$ cat config.mk
export PLATFORM = asap7
export DESIGN_NAME = kmeans_argmin_select
export DESIGN_NICKNAME = d
export VERILOG_FILES = /design/src/rtl/kmeans_argmin_select.sv
export SDC_FILE = /design/constraint.sdc
export NUM_CORES = 1
export LEC_CHECK = 0
export ABC_AREA = 1
export CAP_MARGIN = 0
export CORE_MARGIN = 1
export CORE_UTILIZATION = 45
export CORNER = TC
export DETAILED_ROUTE_END_ITERATION = 7
export DONT_BUFFER_PORTS = 1
export PLACE_DENSITY = 0.71
export SLEW_MARGIN = 20
export SYNTH_ARGS = -nofsm -noshare
export SYNTH_HDL_FRONTEND = slang
export SYNTH_SLANG_ARGS = --single-unit
$ cat constraint.sdc
# times in ps, capacitances in fF
create_clock -name clk -period 630 [get_ports clk]
set_clock_uncertainty 5 [all_clocks]
set_input_delay 126 -clock clk [delete_from_list [all_inputs] [get_ports clk]]
set_output_delay 126 -clock clk [all_outputs]
set_load 2 [all_outputs]
$ cat src/rtl/kmeans_argmin_select.sv
// Nearest-centroid selector: running unsigned min over K distances per point.
// Optional ARGMIN_TIE_FLAG_EN adds out_tie (minimum shared by 2+ clusters).
module kmeans_argmin_select #(
   parameter int DIST_W       = 64,
   parameter int NUM_CLUSTERS = 4,
   parameter int IDX_W        = 2
) (
   input  logic              clk,
   input  logic              rst_n,
   input  logic              in_valid,
   output logic              in_ready,
   input  logic [DIST_W-1:0] in_dist,
   output logic              out_valid,
   input  logic              out_ready,
   output logic [IDX_W-1:0]  out_idx,
`ifdef ARGMIN_TIE_FLAG_EN
   output logic              out_tie,
`endif
   output logic [DIST_W-1:0] out_min_dist
);

   localparam logic [0:0] ST_ACCUM = 1'b0;
   localparam logic [0:0] ST_HOLD  = 1'b1;

   localparam logic [IDX_W-1:0] LAST_CNT = IDX_W'(NUM_CLUSTERS - 1);

   logic [0:0]        state_q, state_d;
   logic [IDX_W-1:0]  cnt_q, cnt_d;
   logic [DIST_W-1:0] best_dist_q, best_dist_d;
   logic [IDX_W-1:0]  best_idx_q, best_idx_d;
`ifdef ARGMIN_TIE_FLAG_EN
   logic              tie_q, tie_d;
`endif

   logic in_xfer;
   logic out_xfer;

   assign in_ready  = (state_q == ST_ACCUM);
   assign out_valid = (state_q == ST_HOLD);
   assign in_xfer   = in_valid && in_ready;
   assign out_xfer  = out_valid && out_ready;

   // Result buses read zero outside HOLD so partial minima never leak.
   assign out_idx      = out_valid ? best_idx_q  : '0;
   assign out_min_dist = out_valid ? best_dist_q : '0;
`ifdef ARGMIN_TIE_FLAG_EN
   assign out_tie      = out_valid ? tie_q : 1'b0;
`endif

   always_comb begin
      state_d     = state_q;
      cnt_d       = cnt_q;
      best_dist_d = best_dist_q;
      best_idx_d  = best_idx_q;
`ifdef ARGMIN_TIE_FLAG_EN
      tie_d       = tie_q;
`endif
      case (state_q)
         ST_ACCUM: begin
            if (in_xfer) begin
               if (cnt_q == '0) begin
                  best_dist_d = in_dist;
                  best_idx_d  = '0;
`ifdef ARGMIN_TIE_FLAG_EN
                  tie_d       = 1'b0;
`endif
               end else if (in_dist < best_dist_q) begin
                  // Strict compare: ties keep the lower index.
                  best_dist_d = in_dist;
                  best_idx_d  = cnt_q;
`ifdef ARGMIN_TIE_FLAG_EN
                  tie_d       = 1'b0;
`endif
               end
`ifdef ARGMIN_TIE_FLAG_EN
               else if (in_dist == best_dist_q) begin
                  tie_d = 1'b1;
               end
`endif
               if (cnt_q == LAST_CNT) begin
                  cnt_d   = '0;
                  state_d = ST_HOLD;
               end else begin
                  cnt_d = cnt_q + IDX_W'(1);
               end
            end
         end
         ST_HOLD: begin
            if (out_xfer) begin
               state_d = ST_ACCUM;
            end
         end
         default: begin
            state_d = ST_ACCUM;
         end
      endcase
   end

   always_ff @(posedge clk or negedge rst_n) begin
      if (!rst_n) begin
         state_q     <= ST_ACCUM;
         cnt_q       <= '0;
         best_dist_q <= '0;
         best_idx_q  <= '0;
`ifdef ARGMIN_TIE_FLAG_EN
         tie_q       <= 1'b0;
`endif
      end else begin
         state_q     <= state_d;
         cnt_q       <= cnt_d;
         best_dist_q <= best_dist_d;
         best_idx_q  <= best_idx_d;
`ifdef ARGMIN_TIE_FLAG_EN
         tie_q       <= tie_d;
`endif
      end
   end

endmodule

* After elaboration in Yosys (flattened, before gate mapping)
Index checks and enable logic that the tools add are counted.
** Word-level totals
- Register bits after elaboration :: 69
- Output and inout port bits :: 68
- Bits of input ports :: 68
- Word-level logic and storage cells :: 25
** Operators by class
- $add $sub $neg :: 1
- Reduce and logical (&&, ||, !) cells :: 6
- Bitwise logic cells :: 1
- Equality and inequality tests :: 1
- Mux-type cells :: 11
- Order comparisons :: 1
** Operators with widths (count)
- 64-bit 2-to-1 mux :: 3
- 64-bit < comparator :: 1
- 2-bit 2-to-1 mux :: 4
- 1-bit 2-to-1 mux :: 3
- 3-bit AND reduction :: 1
- 2-bit by 1-bit adder with 2-bit output (second input constant) :: 1
- 2-bit equality test (second input constant) :: 1
- 1-bit logical AND :: 2
- 2-bit zero test :: 1
- 1-bit one-hot mux with 2 select lines :: 1
- 2-bit AND reduction :: 1
- 2-bit nonzero test :: 1
- 1-bit inverter :: 1

* Logic depth before layout (Yosys ltp)
Gate-level depths: netlist (run 1).
- Depth after elaboration :: 4
- Mapped depth :: 15
- Gate-level depth less buffers :: 13

* Worst setup path before layout (run 1)
Ideal clock, no wire load.
- Kind :: input to register
- From :: input port in_dist[53]
- To :: register best_dist_q[47]
- Path buffers :: 2
- Stages :: 13
- Slack :: 235.3 ps
- Required time :: 603.4 ps
- Setup time :: 21.6 ps
- Arrival time :: 368.1 ps
- Path through :: AND2x2 NOR2x1 NAND2x1 NOR2x2 NAND2x2 NOR2x2 NAND3x1 AOI21x1 OAI21x1 BUFx6f BUFx6f NAND3x1 NAND2x2
** On the way
- Cells in the longest elaborated chain, start to end :: 3
** Ends and longest elaborated chain
- start: declaration :: RTL line 12 : input logic [DIST_W-1:0] in_dist,
- 64-bit < comparator :: RTL line 67 : end else if (in_dist < best_dist_q) begin
- 2-bit nonzero test (no line)
- 3-bit AND reduction (no line)
- end signal: assignment :: RTL line 111 : best_dist_q <= best_dist_d;
- end: declaration :: RTL line 29 : logic [DIST_W-1:0] best_dist_q, best_dist_d;
No other way between the ends.
A chain may end at the register's enable or synchronous reset.

* Worst setup path in the final report (run 1)
- From :: register best_dist_q[59]
- To :: register best_dist_q[5]
** On the way
- Cells in the longest elaborated chain, start to end :: 3
** Ends and longest elaborated chain (RTL line)
- 64-bit < comparator :: 67
- 2-bit nonzero test (no line)
- 3-bit AND reduction (no line)
No other way between the ends.

==> results of run 1 <==
-- worst reg2reg max path, delay by kind of cell, from the launching register on --
kind	cells	stage delay [ps]
xor+xnor	1	39
compound gates	2	36
buf+inv	2	98
flops	1	79
simple gates	7	148
-- final cells by class --
type / count / area, sq um
Tap cell: 108 / 3.15
Fill cell: 1185 / 112
Clock buffer: 14 / 1.82
Tie cell: 69 / 3.02
Sequential cell: 69 / 26.2
Inverter: 107 / 4.75
Timing Repair Buffer: 8 / 0.816
Multi-Input combinational cell: 568 / 63.8
-- synthesized netlist by cell type (all sizes together) (3+ instances only) --
master / count
AND2: 34
AND3: 3
AO21: 7
AO22: 3
AOI21: 26
BUF: 39
DFFASRHQN: 69
INV: 107
MAJ: 4
NAND2: 129
NAND3: 70
NOR2: 130
NOR3: 3
OA21: 6
OAI21: 94
OR2: 6
XNOR2: 22
XOR2: 27
-- cells by family after synthesis --
logic type,synth area share
and+or+nand+nor,0.396
buffers and inverters,0.0909
AOI/OAI and AO/OA,0.163
DFF,0.264
xor gates and xnor gates,0.0795
adders and majority gates,0.00530
other,0.000442
-- stage by stage --
stage	setup slack, ps	std cells	hold WS (ps)	utilization	power, uW
after floorplan	235	852	50.8	-	1030
after global placement	169	929	53.6	0.471	1040
after detailed placement	162	929	53.8	0.471	1040
after CTS	207	943	29.5	0.480	1140
after global routing	190	943	27.6	0.480	1180
final	206	943	33.1	0.480	1130
-- power by group --
group	internal (uW)	total, uW	switching [uW]
clock network	53.4	99.0	45.6
logic	264	718	454
registers	220	314	94.2
total	537	1130	594
-- routing by layer --
| metal | global-route usage | vias up |
|---|---|---|
| M7 | 0 | - |
| M6 | 0 | 0 |
| M5 | 0.0428 | 2 |
| M4 | 0.0227 | 106 |
| M3 | 0.160 | 306 |
| M2 | 0.182 | 3394 |
| M1 | - | 2459 |
-- flip-flops by register name (all words and copies together), names as in the netlist --
register,count
best_dist_q,64
best_idx_q,2
cnt_q,2
out_valid,1
-- path summary, 6_finish.rpt --
check | startpoint | endpoint | slack [ps] | depth (start not counted)
max | best_dist_q[59] | best_dist_q[5] | 206 | 12
max reg2reg | best_dist_q[59] | best_dist_q[5] | 206 | 12
max in group asynchronous | rst_n | best_dist_q[3] | 561 | 0
min reg2reg | best_idx_q[0] | best_idx_q[0] | 53 | 1
min in group clk | best_idx_q[0] | best_idx_q[0] | 53 | 1
min | rst_n | best_dist_q[30] | 33 | 0
==> results.ini, run 1 <==
[sta]
final_max_slew_viol_count=0
worst_slew_margin_rel=0.246
finalSetupViolations=0
unrepaired_setup_endpoints_after_global_routing=no
tns_ps=0
clock.fmax_mhz=2360
post-route-period-util=0.672
timing_worst_slew_pin_value_ps=241
final.min_clock_period_ps=424
final_hold_viol_count=0

[final_layout]
stdcell_area_sq_um=104
num_antenna_cells=0
drive_gt1_frac=0.172
layout.nets=900
commonest_cells_after_routing_fill_and_taps_aside=NOR2x1_ASAP7_75t_R (123), NAND2x1_ASAP7_75t_R (117), INVx1_ASAP7_75t_R (103), OAI21x1_ASAP7_75t_R (94), NAND3x1_ASAP7_75t_R (70)
mostFrequentLayoutCell=NOR2x1_ASAP7_75t_R
layout_area_growth_over_synthesis_pct=4.57

[synthesis]
synthesized_instance_count=784
synth-warning-count=1
netlist.area_leader.share=0.264
synth.avg_cell_area_sq_um=0.126
ys_seq_area_frac=0.264
mappedNetlistArea_sq_um=99.0
ys_dominant_reg_cell=DFFASRHQNx1_ASAP7_75t_R
yosysUniqueCellTypes=32
leading_cell_types_by_total_area_after_synthesis=DFFASRHQNx1_ASAP7_75t_R (26%), NAND3x1_ASAP7_75t_R (11%), OAI21x1_ASAP7_75t_R (11%)
synth_seq_cells=69
synth_async_sr_flop_share=1.00
synth_top_cell_by_area=DFFASRHQNx1_ASAP7_75t_R

[routing]
antenna_violating_nets_post_route=0
routed_wire_length_per_instance_microns=2.03
routedLengthm2_microns=705
m4_length_microns=171
drt-vias-per-instance=6.65
initialDrtViolationCount=56
routed_wirelength_mm=1.91
detailroute.wirelength.m3_microns=886
drc_errors=0
route.vias.total=6267
detail_route.first_pass.iterations=3

[clock_tree]
number_of_sinks_driven_by_the_clock_tree=69
post_cts_resized=0
clock_insertion_delay_at_the_later_pin_of_the_skew_report_ps=64
cts_tree=done
cts_root_buffer=BUFx4_ASAP7_75t_R
cts_setup_buffers=0
cts_buffers=9
cts_hold_buffers=0
path_clk_slew_ps=23
cts_h_tree_depth=3
cts-root-to-sink-buffers=2

[floorplan]
floorplan.initialDensity=0.459
die_height_microns=16.8
floorplan.io_pins=136
die_area_sq_um=283
die_w_microns=16.8
placeableCoreArea_sq_um=216
std_cell_rows=54

[setup_path]
crit_chain=XNOR2x1 > NOR2x2 > INVx2 > NOR2x2 > NAND2x2 > NOR2x2 > NAND3x1 > AOI21x1 > OAI21x1 > BUFx3 > NAND3x1 > NAND2x1
top_cell_family_by_delay_on_the_critical_path=simple AND/OR/NAND/NOR gates
cp_num_buf_inv=2
slowest_delay_ps=84
worst-endpoint-required_ps=669
critPathSlowestCell=BUFx3_ASAP7_75t_R
critPathLaunchType=register
criticalPathCategory=reg2reg
worst-path-max-fanout=34
cp_data_arrival_time_ps=463
end_kind=register
timing.critical_path.mode_cell=NOR2x2_ASAP7_75t_R

[status]
status=finished clean

[job]
max-cap-violations=0

[power]
vdd_drop_max_mv=3.64
static-leakage-power_uw=0.0600
power_density_nw_per_um2=10900

[placed_design]
gp_congestion=0.532
placed_area_sq_um=102
dp.final_hpwl_mm=1.40
io_buffers=0

[global_route]
grt_max_degree=70
grt.overflow.total=0
grt_use_total=0.0830
number_of_global_route_vias_before_repair=6001
grt_first_pass_wirelength_mm=3.01

[worst_hold_path]
worst_hold_path_type=in2async

Note: power is estimated with default switching activity, not from simulation.
==> inputs of run 2 (changes only) <==
Settings changed: ABC_AREA 1 to 0, PLACE_DENSITY 0.71 to 0.73.
Clock period 630 ps to 370 ps, I/O delays scaled along.
==> results.ini, run 2 <==
[synthesis]
yosysMostFrequentCell=OA211x2_ASAP7_75t_R
netlist.area_leader.share=0.276  ; +0.0118
leading_cell_types_by_total_area_after_synthesis=DFFASRHQNx1_ASAP7_75t_R (28%), OA222x2_ASAP7_75t_R (12%), OA211x2_ASAP7_75t_R (11%)
mappedNetlistArea_sq_um=94.8  ; -4.3%
synth.avg_cell_area_sq_um=0.133  ; +5.0%
synth_top_cell_by_area=DFFASRHQNx1_ASAP7_75t_R
synth_commonest_cells=OA211x2_ASAP7_75t_R (87), NAND2x1_ASAP7_75t_R (71), INVx1_ASAP7_75t_R (70)
synthesized_instance_count=715  ; -8.8%
yosysUniqueCellTypes=38  ; +19%
synth_seq_cells=69  ; unchanged
synth_async_sr_flop_share=1.00  ; unchanged
synth-warning-count=1  ; unchanged
ys_seq_area_frac=0.276  ; +0.0118
ys_dominant_reg_cell=DFFASRHQNx1_ASAP7_75t_R

[setup_path]
worst-endpoint-required_ps=424  ; -245 ps
end_kind=register
cp_data_arrival_time_ps=452  ; -11 ps
critPathLaunchType=register
slowest_delay_ps=71  ; -13 ps
critPathSlowestCell=DFFASRHQNx1_ASAP7_75t_R
crit_chain=AO22x1 > OA211x2 > OA211x2 > OA21x2 > OR4x1 > OR2x6 > BUFx6f > OR4x1 > OA211x2
regToRegStartpoint=best_dist_q[49]
worstSetupStartpoint=best_dist_q[49]
worst-path-max-fanout=12  ; -65%
criticalPathCategory=reg2reg
timing.critical_path.mode_cell=OA211x2_ASAP7_75t_R

[floorplan]
die_w_microns=16.5  ; -1.9%
placeableCoreArea_sq_um=207  ; -4.0%
floorplan.io_pins=136  ; unchanged
die_area_sq_um=273  ; -3.8%
floorplan.initialDensity=0.458  ; -0.00129
die_height_microns=16.5  ; -1.9%
std_cell_rows=53  ; -1.9%

[routing]
antenna_violating_nets_post_route=0  ; unchanged
initialDrtViolationCount=201  ; +260%
drc_errors=0  ; unchanged
routed_wire_length_per_instance_microns=2.50  ; +23%
detail_route.first_pass.iterations=4  ; +1
drt-vias-per-instance=8.30  ; +25%
route.vias.total=7830  ; +25%
routed_wirelength_mm=2.36  ; +23%

[sta]
timing_worst_slew_pin_value_ps=183  ; -58.7 ps
unrepaired_setup_endpoints_after_global_routing=yes
clock.fmax_mhz=2510  ; +6.5%
final_hold_viol_count=0  ; unchanged
worst_slew_margin_rel=0.429  ; +0.183
holdWs_ps=2.54  ; -30.6 ps
final_max_slew_viol_count=0  ; unchanged
final.min_clock_period_ps=398  ; -25.7 ps
finalSetupViolations=66  ; +66
setup_ws_ps=-27.8  ; -234 ps
post-route-period-util=1.08  ; +0.403

[placed_design]
placed_area_sq_um=105  ; +3.3%
io_buffers=0  ; unchanged
dp.final_hpwl_mm=1.60  ; +15%
post-place-ws_ps=-22.2  ; -184 ps
gp_congestion=0.560  ; +5.1%

[clock_tree]
number_of_sinks_driven_by_the_clock_tree=69  ; unchanged
cts-root-to-sink-buffers=2  ; unchanged
path_clk_slew_ps=26  ; +3 ps
clock_insertion_delay_at_the_later_pin_of_the_skew_report_ps=65  ; +2 ps
cts_tree=done
cts_buffers=9  ; unchanged
cts_root_buffer=BUFx4_ASAP7_75t_R
cts_h_tree_depth=3  ; unchanged

[worst_hold_path]
worst_hold_path_type=in2async

[final_layout]
layout.nets=900  ; unchanged
stdcell_area_sq_um=108  ; +4.6%
mostFrequentLayoutCell=OA211x2_ASAP7_75t_R
largest_reg_flops=64  ; unchanged
layout.filler_cells=1118  ; -5.7%
final_util=0.523  ; +0.0432
layout_area_growth_over_synthesis_pct=14.3
commonest_cells_after_routing_fill_and_taps_aside=OA211x2_ASAP7_75t_R (87), BUFx3_ASAP7_75t_R (84), NAND2x1_ASAP7_75t_R (71), INVx1_ASAP7_75t_R (70)
registers.top_by_ff_count=best_dist_q
num_antenna_cells=0  ; unchanged
drive_gt1_frac=0.434  ; +0.261
largestRegisters=best_dist_q: 64 flops, best_idx_q: 2 flops, cnt_q: 2 flops

[global_route]
grt_max_degree=70  ; unchanged
globalRoutem4Util=0.0388  ; +0.0161
grt_first_pass_wirelength_mm=3.57  ; +19%
grt.overflow.total=0  ; unchanged
groute.layer.m3.usage=0.211  ; +0.0511
grt_use_total=0.103  ; +0.0203
m2_usage=0.219  ; +0.0373
grt.busiest_layer=M2
number_of_global_route_vias_before_repair=7013  ; +17%

[power]
share_seq_of_total_power=0.221  ; -0.057
static-leakage-power_uw=0.0732  ; +22%
power.internal_uw=1390  ; +160%
comb_power_share=0.706  ; +0.071
power.switching_fraction=0.402  ; -0.123
power_density_nw_per_um2=21500  ; +97%
switching_power_total_uw=936  ; +58%
vdd_drop_max_mv=5.97  ; +64%
clock_power_share=0.073  ; -0.015

[status]
status=finished with violations
failing_checks=negative setup slack

[job]
max-cap-violations=0  ; unchanged

## run 2: changes by cell type in the layout (fill, tap and decap cells not counted), moves of 22 or more
cell / delta
INVx1_ASAP7_75t_R: -33
NAND2x1_ASAP7_75t_R: -46
NAND3x1_ASAP7_75t_R: -69
OAI21x1_ASAP7_75t_R: -92
AND2x2_ASAP7_75t_R: -23
AOI21x1_ASAP7_75t_R: -22
BUFx3_ASAP7_75t_R: +78
OA222x2_ASAP7_75t_R: +64
NOR2x1_ASAP7_75t_R: -56
OA211x2_ASAP7_75t_R: +87
OR4x1_ASAP7_75t_R: +66
## run 2: routing by layer
| layer | wire, microns | vias to the layer above |
|---|---|---|
| M7 | 0 | - |
| M2 | 768 | 4293 |
| M5 | 110 | 0 |
| M3 | 1150 | 568 |
| M6 | 0 | 0 |
| M4 | 324 | 91 |
| M1 | - | 2878 |
## run 2: cells by family after synthesis
family | synth area share
other | 0.000462
buffers and inverters | 0.0891
AND/OR/NAND/NOR | 0.248
adder cells (fa/ha/maj) | 0.0138
AO/OA/AOI/OAI | 0.286
XOR/XNOR | 0.0863
flip-flops | 0.276
## run 2: power by group through the flow
stage / Clock [uW] / Sequential, uW / Combinational [uW]
floorplan: 0 / 580 / 1280
global placement: 0 / 520 / 1570
detailed placement: 0 / 520 / 1590
CTS: 171 / 514 / 1630
global route: 178 / 523 / 1710
finish: 171 / 514 / 1640
## run 2: critical path: cells and delay by family, from the launching register on
family                 cells  cell delay, ps
DFF                        1              71
buffers and inverters      1              25
and+or+nand+nor            3             124
AOI/OAI and AO/OA          5             160
## run 2: layout make-up
| class | instances | area, sq um | share of cell area |
|---|---|---|---|
| clock inverters | 4 | 0.321 | 0.00296 |
| well taps | 106 | 3.09 | 0.0285 |
| clock buffers | 12 | 1.53 | 0.0141 |
| flip-flops and latches | 69 | 26.2 | 0.241 |
| repair buffers | 105 | 10.9 | 0.101 |
| tie cells | 69 | 3.02 | 0.0279 |
| inverters | 70 | 3.06 | 0.0283 |
| multi-input cells | 508 | 60.2 | 0.556 |
## run 2: path summary, 6_finish.rpt
check | end | slack, ps | depth (start not counted)
max | best_dist_q[31] | -28 | 9
min | best_dist_q[16] | 3 | 1
max reg2reg | best_dist_q[31] | -28 | 9
min reg2reg | best_idx_q[1] | 72 | 1
max in group asynchronous | best_dist_q[61] | 301 | 1
min in group clk | out_valid | 11 | 2
## run 2: repair_timing
item / in CTS / in global routing
cloned: 0 / 2
endpoints found under the hold margin: 70 / 0
setup buffers: 3 / 1
pin swaps: 0 / 1
hold buffers: 2 / 0
setup endpoints to repair: 66 / 66
## run 2: stage by stage
| stage | cells | power (uW) | TNS (ps) |
|---|---|---|---|
| floorplan | 783 | 1860 | -1171 |
| CTS | 940 | 2310 | -1327 |
| global placement | 919 | 2090 | -1090 |
| global route | 943 | 2410 | -2202 |
| detailed placement | 919 | 2110 | -1201 |
| finish | 943 | 2330 | -1666 |
==> inputs of run 3 (changes only) <==
Clock period 370 ps to 320 ps, I/O delays scaled along.
==> results.ini, run 3 (same netlist as run 2, synthesis figures left out) <==
[final_layout]
largest_reg_flops=64  ; unchanged
layout.nets=912  ; +1.3%
registers.top_by_ff_count=best_dist_q
drive_gt1_frac=0.443  ; +0.00918
num_antenna_cells=0  ; unchanged
stdcell_area_sq_um=109  ; +0.82%
commonest_cells_after_routing_fill_and_taps_aside=BUFx3_ASAP7_75t_R (92), OA211x2_ASAP7_75t_R (87), NAND2x1_ASAP7_75t_R (71), INVx1_ASAP7_75t_R (70)
layout_area_growth_over_synthesis_pct=15.2
mostFrequentLayoutCell=BUFx3_ASAP7_75t_R
largestRegisters=best_dist_q: 64 flops, best_idx_q: 2 flops, cnt_q: 2 flops
final_util=0.527  ; +0.00430

[power]
static-leakage-power_uw=0.0741  ; +1.3%
power_density_nw_per_um2=24600  ; +15%
total_power_uw=2690  ; +16%
vdd_drop_max_mv=6.71  ; +12%

[routing]
drt-vias-per-instance=8.21  ; -1.1%
routed_wire_length_per_instance_microns=2.45  ; -1.9%
initialDrtViolationCount=232  ; +15%
drc_errors=0  ; unchanged
route.vias.total=7844  ; +0.18%
antenna_violating_nets_post_route=0  ; unchanged
detail_route.first_pass.iterations=4  ; unchanged
routed_wirelength_mm=2.34  ; -0.68%

[clock_tree]
clock_insertion_delay_at_the_later_pin_of_the_skew_report_ps=64  ; -2 ps
number_of_sinks_driven_by_the_clock_tree=69  ; unchanged
cts_buffers=9  ; unchanged
cts_h_tree_depth=3  ; unchanged
path_clk_slew_ps=23  ; -3 ps
cts-root-to-sink-buffers=2  ; unchanged
cts_root_buffer=BUFx4_ASAP7_75t_R
cts_tree=done

[global_route]
grt_max_degree=70  ; unchanged
grt_use_total=0.103  ; about the same
number_of_global_route_vias_before_repair=7110  ; +1.4%
grt.overflow.total=0  ; unchanged
grt_first_pass_wirelength_mm=3.56  ; -0.45%

[setup_path]
register_to_register_setup_slack_ps=-76  ; -48 ps
critPathLaunchType=register
slowest_delay_ps=71  ; about the same
timing.critical_path.mode_cell=OA211x2_ASAP7_75t_R
crit_chain=AO22x1 > OA211x2 > OA211x2 > OA21x2 > OR4x1 > NOR2x1 > BUFx10 > OA222x2 > OA211x2
worst-endpoint-required_ps=362  ; -62 ps
criticalPathCategory=reg2reg
worst-path-max-fanout=32  ; +20
end_kind=register
regToRegStartpoint=best_dist_q[49]
reg_to_reg_critical_path_endpoint=best_dist_q[18]
reg2reg_depth=9  ; unchanged
cp_data_arrival_time_ps=438  ; -14 ps
critPathSlowestCell=DFFASRHQNx1_ASAP7_75t_R

[status]
status=finished with violations
failing_checks=negative setup slack

[sta]
unrepaired_setup_endpoints_after_global_routing=yes
post-route-period-util=1.24  ; +0.163
final.min_clock_period_ps=396  ; -1.74 ps
worst_slew_margin_rel=0.512  ; +0.0828
final_max_slew_viol_count=0  ; unchanged
final_hold_viol_count=0  ; unchanged
clock.fmax_mhz=2520  ; +0.44%
setup_ws_ps=-76.1  ; -48.3 ps
timing_worst_slew_pin_value_ps=156  ; -26.5 ps
holdWs_ps=16.3  ; +13.8 ps
finalSetupViolations=86  ; +30%

[floorplan]
std_cell_rows=53  ; unchanged
placeableCoreArea_sq_um=207  ; unchanged
floorplan.io_pins=136  ; unchanged
die_area_sq_um=273  ; unchanged
floorplan.initialDensity=0.458  ; unchanged
die_w_microns=16.5  ; unchanged
die_height_microns=16.5  ; unchanged

[placed_design]
placed_area_sq_um=106  ; +1.1%
post-place-ws_ps=-68.6  ; -46.4 ps
io_buffers=0  ; unchanged
dp.final_hpwl_mm=1.60  ; about the same
gp_congestion=0.568  ; +1.4%

[job]
max-cap-violations=0  ; unchanged

[worst_hold_path]
worst_hold_path_type=in2async

-- run 3: cell count changes in the layout (fill, tap and decap cells not counted), sizes merged --
cell | previous run | this run
BUF | 117 | 133
INV | 74 | 70
-- run 3: layout make-up --
| cell class | instances | area, sq um |
|---|---|---|
| Clock buffer | 16 | 1.84 |
| Multi-Input combinational cell | 508 | 60.3 |
| Sequential cell | 69 | 26.2 |
| Tie cell | 69 | 3.02 |
| Inverter | 70 | 3.06 |
| Fill cell | 1077 | 97.9 |
| Tap cell | 106 | 3.09 |
| Timing Repair Buffer | 117 | 11.8 |
-- run 3: how the worst max path moves through the flow --
stage	startpoint	endpoint	slack [ps]	cells after the start
after floorplan	best_dist_q[49]	best_dist_q[15]	-70	10
after global placement	best_dist_q[44]	best_dist_q[21]	-65	9
after detailed placement	best_dist_q[49]	best_dist_q[12]	-69	9
after CTS	best_dist_q[49]	best_dist_q[34]	-69	9
after global routing	best_dist_q[49]	best_dist_q[18]	-80	9
final	best_dist_q[49]	best_dist_q[18]	-76	9
-- run 3: per-stage QoR --
step,setup TNS [ps],cells
2_1_floorplan,-4471,783
3_3_place_gp,-4168,931
3_5_place_dp,-4327,931
4_1_cts,-4361,953
5_1_grt,-5207,955
6_report,-4684,955
-- run 3: routing by layer --
metal,global-route usage,routed length [microns]
M4,0.0344,310
M6,0,0
M2,0.221,771
M5,0.0386,124
M7,0,0
M3,0.211,1140
-- run 3: power breakdown --
group          switching [uW]  total (uW)  internal (uW)
Sequential                115         576            460
Clock                    91.7         193            101
Combinational             861        1920           1060
-- run 3: repair_timing --
| action | in CTS | in global routing |
|---|---|---|
| hold endpoints to repair | 70 | 6 |
| endpoints found under the setup margin | 128 | 129 |
| pin swaps | 8 | 15 |
| setup buffers | 4 | 0 |
| hold buffers | 2 | 2 |
-- run 3: worst max-delay path: cells and delay by family, from the launching register on --
family,cells,cell delay [ps]
flops,1,71
compound gates,6,189
simple gates,2,69
buf+inv,1,32
